**src/rtl/cu1.sv**
```systemverilog
// cu1: EC-2 control unit sequencing START/FETCH/DECODE/EXECUTE and driving datapath controls.
module cu1 (
    input  logic       clock,
    input  logic       reset,
    input  logic [2:0] IR75,
    input  logic       Aeq0,
    input  logic       Apos,
    input  logic       Enter,
    output logic       IRload,
    output logic       JMPmux,
    output logic       PCload,
    output logic       Meminst,
    output logic       MemWr,
    output logic [1:0] Asel,
    output logic       Aload,
    output logic       Sub,
    output logic       Halt,
    output logic [3:0] state
);
    typedef enum logic [3:0] {
        S_START  = 4'd0,
        S_FETCH  = 4'd1,
        S_DECODE = 4'd2,
        S_LOAD   = 4'd8,
        S_STORE  = 4'd9,
        S_ADD    = 4'd10,
        S_SUB    = 4'd11,
        S_INPUT  = 4'd12,
        S_JZ     = 4'd13,
        S_JPOS   = 4'd14,
        S_HALT   = 4'd15
    } state_t;

    state_t state_q, state_d;

    always_ff @(posedge clock)
        state_q <= reset ? S_START : state_d;

    always_comb begin
        state_d = S_START;
        IRload  = 1'b0;
        JMPmux  = 1'b0;
        PCload  = 1'b0;
        Meminst = 1'b0;
        MemWr   = 1'b0;
        Asel    = 2'b00;
        Aload   = 1'b0;
        Sub     = 1'b0;
        Halt    = 1'b0;
        case (state_q)
            S_START: state_d = S_FETCH;
            S_FETCH: begin
                state_d = S_DECODE;
                IRload  = 1'b1;
                PCload  = 1'b1;
            end
            // execute states are 8 + opcode
            S_DECODE: begin
                state_d = state_t'({1'b1, IR75});
                Meminst = 1'b1;
            end
            S_LOAD: begin
                state_d = S_FETCH;
                Meminst = 1'b1;
                Asel    = 2'b10;
                Aload   = 1'b1;
            end
            S_STORE: begin
                state_d = S_FETCH;
                Meminst = 1'b1;
                MemWr   = 1'b1;
            end
            S_ADD: begin
                state_d = S_FETCH;
                Meminst = 1'b1;
                Aload   = 1'b1;
            end
            S_SUB: begin
                state_d = S_FETCH;
                Meminst = 1'b1;
                Sub     = 1'b1;
                Aload   = 1'b1;
            end
            S_INPUT: begin
                state_d = Enter ? S_FETCH : S_INPUT;
                Asel    = 2'b01;
                Aload   = Enter;
            end
            S_JZ: begin
                state_d = S_FETCH;
                JMPmux  = 1'b1;
                PCload  = Aeq0;
            end
            S_JPOS: begin
                state_d = S_FETCH;
                JMPmux  = 1'b1;
                PCload  = Apos;
            end
            S_HALT: begin
                state_d = S_HALT;
                Halt    = 1'b1;
            end
            default: state_d = S_START;
        endcase
    end

    assign state = state_q;
endmodule

```
**config.mk**
```make
export PLATFORM = ihp-sg13g2
export DESIGN_NAME = cu1
export DESIGN_NICKNAME = d
export VERILOG_FILES = /design/src/rtl/cu1.sv
export SDC_FILE = /design/constraint.sdc
export NUM_CORES = 1
export LEC_CHECK = 0
export ABC_AREA = 1
export BUFFER_PORTS_ARGS = -buffer_cell sg13g2_buf_2
export CAP_MARGIN = 0
export CORE_AREA = 20 20 83 86
export CTS_BUF_LIST = sg13g2_buf_8
export DETAILED_ROUTE_END_ITERATION = 6
export DIE_AREA = 0 0 103 106
export GPL_ROUTABILITY_DRIVEN = 0
export HOLD_SLACK_MARGIN = 0.02
export RECOVER_POWER = 50
export SLEW_MARGIN = 20
export SYNTH_ARGS = -nofsm -noshare
export SYNTH_HDL_FRONTEND = slang
export SYNTH_SLANG_ARGS = --single-unit
```
**constraint.sdc**
```tcl
create_clock -name clock -period 1.31 [get_ports clock]
set_clock_uncertainty 0.15 [all_clocks]
set_input_delay 0 -clock clock [delete_from_list [all_inputs] [get_ports clock]]
set_output_delay 0 -clock clock [all_outputs]
set_load 0.005 [all_outputs]
```
# Word level (Yosys, flattened, before mapping)
# Cells that the tools add are included.
# op_classes
eq_ne,10
muxes,11
reduce_logical,5
# op_table
operator,count
"4-bit equality test, second input constant",8
4-bit case mux with 5 select lines,1
7-bit OR reduction,1
1-bit two-way mux,6
5-bit OR reduction,1
"4-bit by 1-bit equality test with 1-bit output, second input constant",1
"4-bit by 2-bit equality test with 1-bit output, second input constant",1
4-bit logical NOT,1
4-bit two-way mux,1
2-bit case mux with 2 select lines,1
1-bit case mux with 3 select lines,1
3-bit OR reduction,1
1-bit case mux with 2 select lines,1
2-bit OR reduction,1
# totals
regBits,4
inputBits,8
out_inout_bits,14
wordCells,27

# Longest topological paths before layout
# Gate-level depths: netlist of the first run.
# depth
ltp_word,3
depth_mapped,6

# Least setup slack after synthesis of the first run
# No wires, ideal clock.
# synth_timing
kind,register to register
from,register state_q[3] (netlist: state[3])
to,register state_q[0] (netlist: state[0])
t_arrival_ns,0.597
required_time_ns,1.038
setup_slack_ns,0.441
path_stages_with_launch,6
n_path_buf,0
synth_period_minus_slack_ns,0.869
path_cell_list,dfrbpq_1 > nand2_2 > inv_2 > nand3_1 > nor2b_1 > a21oi_2
# synth_between
elab_chain_len,3
word_cells_on_any_way,13
classes_between,eq/ne (10); mux (1); reduce/logical (2)
# synth_rtl
item,line_no,text
from (decl),34,"state_t state_q, state_d;"
from (signal assigned),37,state_q <= reset ? S_START : state_d;
4-bit equality test or 4-bit logical NOT (tied branches),50,case (state_q)
7-bit OR reduction (no source line),n/a,
4-bit case mux with 5 select lines *,50,
# Every way passes the cells marked *; elsewhere a longest branch is shown, timed or not.
# A chain may end at the register's enable or synchronous reset.

# Worst setup path after layout of the first run
# layout_timing
from,register state_q[0] (netlist: state[0])
to,register state_q[2] (netlist: state[2])
# The elaborated chain is that of the path after synthesis.

==> impl_results.md, run 1 <==
* Logic pwr share at 0.336
* Layout cell share with drive strength beyond 1 at 0.488
* H-tree levels at 1
* Seq/Total Area, Yosys at 0.333
* Final Hold Viols at 0
* Yosys Warn Count at 1
* Crit path arrival time at 1.11 ns
* Tmin final at 1.26 ns
* Global-route wire length before repair at 2510 um
* # clock sinks at 4
* Worst path slowest cell: dlygate4sd3_1
* Initial Util at 0.156
* Post-DR vias/cell at ~4.8
* HPWL Detailed at 1550 um
* WL final at roughly 1900 um
* Worst hold path endpoint: state[3]
* Internal power at 0.489 mW
* CP peak stage delay at 0.38 ns
* Clock Power Share at 0.319
* Worst path cell trace: nor2_2, nor2b_2, a21oi_2, a21oi_1, dlygate4sd3_1
* Netlist cell types at 16
* DR pass1 iterations at 4
* Startpoint type of the worst setup path: flop
* Sw power at 0.180 mW
* Synth Cell Area at 588 um2
* Crit-path max FO at 6
* Slew headroom at 0.943
* DRC viols at 0
* Fin. max-slew vios at 0
* GRT Total Usage at 0.0232
* Filler cells at 274
* Sw Ratio at 0.269
* Vias post-DR at 417
* Initial antenna violation count at 0
* Clock-pin slew on the worst setup and hold paths at 0.02 ns
* Clock Tree Buf Depth at 2
* Pin count of the biggest net entering global routing at 7
* Die Footprint at 0.0109 mm2
* Hold WC Path Type: primary input to flop
* Number of global-route vias before repair at 381
* Max-fanout violation count at 0
* Register area at slightly above 200 um2
* # nets final at 96
* Max FFs per register at 4
* Required @ worst endpoint at 1.16 ns
* Tightest Pin Transition at roughly 0.14 ns
* Final worst slack at 0.0517 ns
* Status: completed
* WS Path Type: flop to flop
* Synth Instances at 49
* Clk Latency, worst-skew pair at ~0.12 ns
* Finished Layout Cells at 86
* Synth-to-layout area growth at 71.9%
* CTS buffer count at 3
* Post-placement setup slack at 0.345 ns
* Crit. End Element: flop
* Core ar. at around 0.0038 mm2
* DIE HEIGHT at 106 um
* Final setup violation count at 0
* Fin crit share at 0.961
* Area taken by multi-input logic gates at around 360 um2
* Cell total after placement at 73
* Design area at 0.00101 mm2
* Hold path startpoint: Enter
* IR drop worst, VDD at 0.00335 V
* P_leak at 177 nW
* CTS tree: done
* IO Pins at 22
* Max Clock Freq at 795 MHz
* DR iter-0 viols at just over 50
* Syn Area/Cell at 12.0 um2
* FP Rows at 16
* Reg-to-reg slack, setup at 0.05 ns
* Yosys reg bits at 4
* Port bufs at 21
* Clock root buffer: buf_8
* Crit-path leading delay family: buffers and inverters
* Buf/Inv on CP at 1
* Wirelength per Cell at 22.1 um
* Tapcells inserted at 0
* Grt total ovfl at 0
* Final ANT Viol Nets at 0
* Reg2reg start: state[0]
* Max-Cap Viols at 0
* R2R Path End: state[2]
* DP Area at about 800 um2
* Reg2Reg Depth at 5
* PwrDens at ~660 mW/mm2
* ANT cells at 0
* Die W at 103 um
* Reg power frac at 0.345
* Hold Path Cell Cnt at 4
## placed cells by master (no fill, tap or decap)
cell and count:
buf_2 22, a21oi_1 6, nand3_1 6, dlygate4sd3_1 5, nor2_2 4, nor2_1 4, inv_1 4, nand2_1 4
buf_1 4, dfrbpq_2 4, tiehi 4, nand2_2 3, buf_8 3, nor2b_2 2, nand2b_1 2, inv_2 2
o21ai_1 2, nor2b_1 2, a21oi_2 2, or2_1 1
## stage by stage
| step | utilization | total power, mW | hold slack (ns) | TNS [ns] |
|---|---|---|---|---|
| after floorplan | - | 0.333 | -0.0691 | 0 |
| final | 0.268 | 0.670 | 0.0107 | 0 |
| after detailed placement | 0.212 | 0.415 | 0.0427 | 0 |
| after global placement | 0.212 | 0.414 | 0.0429 | 0 |
| after CTS | 0.252 | 0.648 | 0.0424 | 0 |
| after global routing | 0.268 | 0.700 | 0.0354 | -0.000347 |
## worst max-delay path by stage
stage	start	endpoint	slack (ns)	cells after the start
global route	state[0]	state[2]	-0.0003	5
floorplan	state[3]	state[0]	0.44	5
finish	state[0]	state[2]	0.05	5
detailed placement	state[3]	state[0]	0.34	5
global placement	state[3]	state[0]	0.37	5
CTS	state[1]	state[2]	0.02	5
## repair_timing
action                                 4_1_cts  5_1_grt
endpoints found under the hold margin        4        0
gates resized for setup                      0        7
hold buffers                                 5        0
setup buffers                                0        5
setup endpoints to repair                    0        2
## synth_stat cells
library cell	count	share of area
dfrbpq_1	4	0.33
a21oi_1	7	0.11
a21oi_2	1	0.025
inv_2	2	0.025
nor2_2	3	0.056
nand2_1	5	0.062
nor2b_1	2	0.031
nand2_2	2	0.037
inv_1	4	0.037
nor2b_2	2	0.043
tiehi	1	0.012
or2_1	1	0.015
nand3_1	6	0.093
o21ai_1	2	0.031
nor2_1	5	0.062
nand2b_1	2	0.031
## power groups by stage
stage          Sequential (mW)  Combinational [mW]  Clock, mW
6_report                 0.231               0.225      0.214
5_1_grt                  0.234               0.245      0.222
4_1_cts                  0.223               0.209      0.216
3_5_place_dp             0.224               0.191          0
3_3_place_gp             0.224               0.190          0
2_1_floorplan            0.222               0.111          0
## worst register-to-register path: stages (launching register included)
cell,delay (ns)
dfrbpq_2,0.21
nor2_2,0.11
nor2b_2,0.14
a21oi_2,0.08
a21oi_1,0.07
dlygate4sd3_1,0.38
## area by class of cell
cell class              instances  area share
multi-input cells              38       0.357
tie cells                       4      0.0287
flip-flops and latches          4       0.201
clock buffers                   3      0.0700
repair buffers                 31       0.307
inverters                       6      0.0359
## routing by layer
metal | wire length, um | up-vias | global-route usage
Metal4 | 13 | 0 | 0
Metal1 | - | 230 | -
Metal2 | 1120 | 185 | 0.0657
Metal5 | 0 | - | 0
Metal3 | 765 | 2 | 0.0323
## kinds of logic (layout without fill, tap and decap cells)
| logic type | count (synthesis) | after routing | synth area share |
|---|---|---|---|
| flip-flops | 4 | 4 | 0.333 |
| AO/OA/AOI/OAI | 10 | 10 | 0.164 |
| buffers and inverters | 6 | 40 | 0.0617 |
| other | 1 | 4 | 0.0123 |
| AND/OR/NAND/NOR | 28 | 28 | 0.429 |
(Power assumes the default switching activity.)
==> run 2, diff against run 1 <==
- ABC_AREA: 1 -> default
==> impl_results.md, run 2 <==
* PwrDens at 538 mW/mm2
* Max FFs per register at 4
* Number of global-route vias before repair at ~410
* Routing usage on Metal2 at 0.0671
* Vias post-DR at between 300 and 400
* Post-CTS Hold Buffers at 2
* Total design power at 0.481 mW
* Setup_tns at 0 ns
* DRC viols at 0
* H-tree levels at 1
* Slew headroom at 0.933
* Commonest non-fill, non-tap cells in the layout: buf_2 (14), buf_1 (10), a21oi_1 (7)
* Syn Area/Cell at 14.4 um2
* Grt total ovfl at 0
* Simple-Gate Fraction of Synth Area at 0.347
* Seq/Total Area, Yosys at 0.295
* Max Clock Freq at ~1000 MHz
* Wirelength per Cell at 23.4 um
* Reg-to-reg slack, setup at roughly 0.3 ns
* Tightest Pin Transition at about 0.17 ns
* # clock sinks at 4
* Port bufs at 21
* Synth Instances at 46
* Synth Cell Area at 664 um2
* Filler cells at about 290
* DR pass1 iterations at 2
* Yosys Warn Count at 1
* Compound-gate portion of the synthesized area at 0.194
* Initial antenna violation count at 0
* Fin. max-slew vios at 0
* Main combinational cell family by area after synthesis: simple AND/OR/NAND/NOR gates
* Synth-to-layout area growth at 34.7%
* Yosys reg bits at 4
* Tmin final at roughly 1.0 ns
* Post-synthesis mux area share at 0
* Gr busiest metal: Metal2
* Core ar. at 0.00377 mm2
* Die Footprint at 0.0109 mm2
* Die W at 103 um
* WS Path Type: flop to flop
* Max-Cap Viols at 0
* Clock Tree Buf Depth at 2
* GR Metal3 Demand/Resource at 0.0303
* Hold WC Path Type: primary input to flop
* HPWL Detailed at 1530 um
* Global-route wire length before repair at 2620 um
* Final setup violation count at 0
* DR iter-0 viols at 53
* Crit. End Element: flop
* WL final at 1780 um
* Clk Latency, worst-skew pair at 0.12 ns
* Clock-pin slew on the worst setup and hold paths at 0.02 ns
* Final ANT Viol Nets at 0
* Clock root buffer: buf_8
* Final Hold Viols at 0
* Tapcells inserted at 0
* Status: completed
* DIE HEIGHT at 106 um
* Ys flop type: dfrbpq_1
* # nets final at 86
* CTS buffer count at 3
* Required @ worst endpoint at 1.16 ns
* FP Rows at 16
* Startpoint type of the worst setup path: flop
* Top cells by count, synth: a21oi_1 (7), nand2b_1 (6), dfrbpq_1 (4), nor2_1 (4)
* IR drop worst, VDD at slightly above 0.003 V
* Commonest non-fill, non-tap cell in the layout: buf_2
* IO Pins at 22
* Setup Buffers After CTS at 0
* Fin crit share at 0.770
* Initial Util at 0.176
* P_leak at 180 nW
* Netlist cell types at 21
* Top-count cell post-synth: a21oi_1
* Area contributors post-synth: dfrbpq_1 (30%), buf_16 (14%), a21oi_1 (9.6%)
* GRT Total Usage at 0.0229
* ANT cells at 0
* Crit-path max FO at 8
* CTS tree: done
* CTS resizes at 0
* Top cell type's share of synthesized area at 0.295
* Yosys top cell by area: dfrbpq_1
* Max-fanout violation count at 0
* Crit path arrival time at 0.85 ns
* Pin count of the biggest net entering global routing at 9
* Layout cell share with drive strength beyond 1 at 0.303
* XOR/XNOR share of the synthesized area at 0
* Post-DR vias/cell at 5.13
* Metal4 Usage GRT at 0
* RSZ-0062 raised after global routing: false
run 2: changes by cell type after synthesis, sizes merged, moves of 2 or more:
cell and delta:
nand2b +5, nand3 -5, inv -4, nand2 -4
nor3 +4, buf +2, nor2 -2, nor2b -2
run 2: area by class of cell:
class	count	area [um2]	share of cell area
repair buffers	26	232	0.260
tie cells	4	29.0	0.0325
clock buffers	3	70.8	0.0791
multi-input cells	37	356	0.398
flip-flops and latches	4	196	0.219
inverters	2	10.9	0.0122
run 2: power by group:
group	internal [mW]	switching (mW)	total [mW]
Sequential	0.177	0.0115	0.189
Clock	0.167	0.0448	0.212
Combinational	0.0422	0.0383	0.0805
Total	0.387	0.0946	0.481
run 2: cell families after synthesis:
| family | after synthesis |
|---|---|
| simple gates | 24 |
| other cells | 1 |
| compound gates | 13 |
| buf+inv | 4 |
| flops | 4 |
run 2: final timing paths:
path	start	endpoint	cells after the start
setup / recovery	state[0]	state[2]	4
hold / removal	IR75[0]	state[0]	5
setup reg to reg	state[0]	state[2]	4
hold reg to reg	state[1]	state[1]	2
run 2: worst max-delay path, cell delays in order, from the launching register on:
cell and delay, ns:
dfrbpq_1 0.27, buf_1 0.17, nor2b_2 0.05, a221oi_1 0.17, nor3_1 0.07
run 2: metrics by stage:
| step | hold slack (ns) | worst slack [ns] | cells | util | area (um2) |
|---|---|---|---|---|---|
| 3_3_place_gp | -0.00638 | 0.347 | 71 | 0.214 | 807 |
| 2_1_floorplan | -0.0973 | 0.418 | 49 | - | 686 |
| 6_report | 0.0525 | 0.301 | 76 | 0.237 | 894 |
| 3_5_place_dp | -0.00665 | 0.316 | 71 | 0.214 | 807 |
| 5_1_grt | 0.0511 | 0.192 | 76 | 0.237 | 894 |
| 4_1_cts | 0.0454 | 0.311 | 76 | 0.241 | 911 |
run 2: routing by layer:
| layer | wire [um] | part of all wire |
|---|---|---|
| Metal2 | 1050 | 0.59 |
| Metal3 | 709 | 0.40 |
| Metal5 | 0 | 0 |
| Metal4 | 18 | 0.010 |
==> run 3, diff against run 2 <==
- clock period: 1.31 -> 0.9 ns (I/O delays scaled with it)
==> impl_results.md, run 3 (same netlist as run 2, synthesis figures left out) <==
* Global-route wire length before repair at 3180 um
* RSZ-0062 raised after global routing: true
* Final Hold Viols at 0
* Tapcells inserted at 0
* Clock Power Share at 0.409
* Reg-to-reg slack, setup at -0.04 ns
* Initial Util at 0.176
* Metal4 WL at around 40 um
* Slew headroom at 0.913
* # clock sinks at 4
* # nets final at between 100 and 150
* P_leak at 173 nW
* Layout cell share with drive strength beyond 1 at 0.565
* Crit path arrival time at 0.78 ns
* Pin count of the biggest net entering global routing at 8
* Design area at 0.00114 mm2
* CTS buffer count at 3
* GRT Total Usage at 0.0288
* Final ANT Viol Nets at 0
* Cell total after placement at 79
* CTS tree: done
* Number of global-route vias before repair at a little under 500
* Reg2reg start: state[3]
* WL final at 2120 um
* Fin. max-slew vios at 0
* Commonest non-fill, non-tap cell in the layout: buf_2
* Setup_tns at -0.0767 ns
* Tmin final at 0.938 ns
* Status: finished with violations
* Worst hold path endpoint: state[0]
* Required @ worst endpoint at 0.74 ns
* Initial antenna violation count at 0
* Port bufs at 21
* Post-placement setup slack at -0.0160 ns
* Reg power frac at 0.352
* Wirelength per Cell at 23.1 um
* Internal power at 0.607 mW
* ANT cells at 0
* Clock-pin slew on the worst setup and hold paths at around 0.02 ns
* Max Clock Freq at 1070 MHz
* Core ar. at 0.00377 mm2
* Tightest Pin Transition at roughly 0.22 ns
* DP Area at ~900 um2
* Reg2Reg Depth at 4
* Die W at 103 um
* Logic pwr share at 0.239
* Max-fanout violation count at 0
* Sw power at 0.161 mW
* DR iter-0 viols at 28
* Synth-to-layout area growth at 71.6%
* Grt total ovfl at 0
* Max-Cap Viols at 0
* Total design power at 0.768 mW
* Startpoint type of the worst setup path: flop
* FP Rows at 16
* R2R Path End: state[2]
* Finished Layout Cells at 92
* DR pass1 iterations at 4
* IO Pins at 22
* Final Util at 0.302
* DIE HEIGHT at roughly 110 um
* Metal3 wire length at about 800 um
* Hold Path Cell Cnt at 5
* Crit. End Element: flop
* DRC viols at 0
* PwrDens at 674 mW/mm2
* Hold path startpoint: IR75[0]
* Wire length on Metal2 at 1280 um
* Fin crit share at 1.04
* HPWL Detailed at 1590 um
* Post-DR vias/cell at 5.05
* Final setup violation count at 3
* WS Path Type: flop to flop
* H-tree levels at 1
* Hold WC Path Type: primary input to flop
* Final worst slack at -0.0385 ns
* Commonest non-fill, non-tap cells in the layout: buf_2 (27), buf_1 (10), buf_8 (6)
* Clk Latency, worst-skew pair at 0.12 ns
* Crit-path max FO at 4
* Highest metal used: Metal4
* Clock Tree Buf Depth at 2
* Failing checks: setup timing
* Max FFs per register at 4
* Worst hold margin at 0.0583 ns
* Sw Ratio at 0.210
* Vias post-DR at 465
* Clock root buffer: buf_8
* IR drop worst, VDD at 0.00504 V
* Die Footprint at 0.0109 mm2
run 3: changes by cell type in the layout (fill, tap and decap cells not counted), moves of 3 or more:
cell	before	now
a21oi_1	7	4
dfrbpq_2	0	4
buf_8	3	6
buf_2	14	27
a21oi_2	0	3
dfrbpq_1	4	0
run 3: area by class of cell:
type | count | area, um2
fillers | 264 | 2630
repair buffers | 42 | 421
multi-input cells | 37 | 405
flip-flops and latches | 4 | 203
clock buffers | 3 | 70.8
tie cells | 4 | 29.0
inverters | 2 | 10.9
run 3: what timing repair did:
item,4_1_cts,5_1_grt
gates resized for setup,11,9
pin swaps,7,5
hold buffers,2,0
setup buffers,6,3
endpoints found under the setup margin,7,11
gates cloned,0,0
endpoints found under the hold margin,4,0
run 3: power by group through the flow:
stage,Sequential (mW),Combinational [mW],Clock [mW]
after floorplan,0.272,0.102,0
after global placement,0.269,0.141,0
after detailed placement,0.270,0.144,0
after CTS,0.271,0.168,0.316
after global routing,0.272,0.203,0.335
final,0.271,0.184,0.314
run 3: how the worst max path moves through the flow:
stage,slack [ns],from,cells past startpoint,to
CTS,-0.007,state[0],5,JMPmux
global route,-0.07,state[3],4,state[2]
global placement,0.03,state[1],5,state[2]
floorplan,0.008,state[1],4,state[2]
finish,-0.04,state[3],4,state[2]
detailed placement,-0.02,state[1],5,state[2]
run 3: worst max-delay path: stages (launching register included):
cell and delay [ns]:
dfrbpq_2 0.19, and2_2 0.11, buf_2 0.08, a221oi_1 0.20, nor3_2 0.09
run 3: routing by layer:
layer   vias up  GRT usage
Metal5        -          0
Metal4        0          0
Metal3        8     0.0342
Metal2      208     0.0897
Metal1      249          -
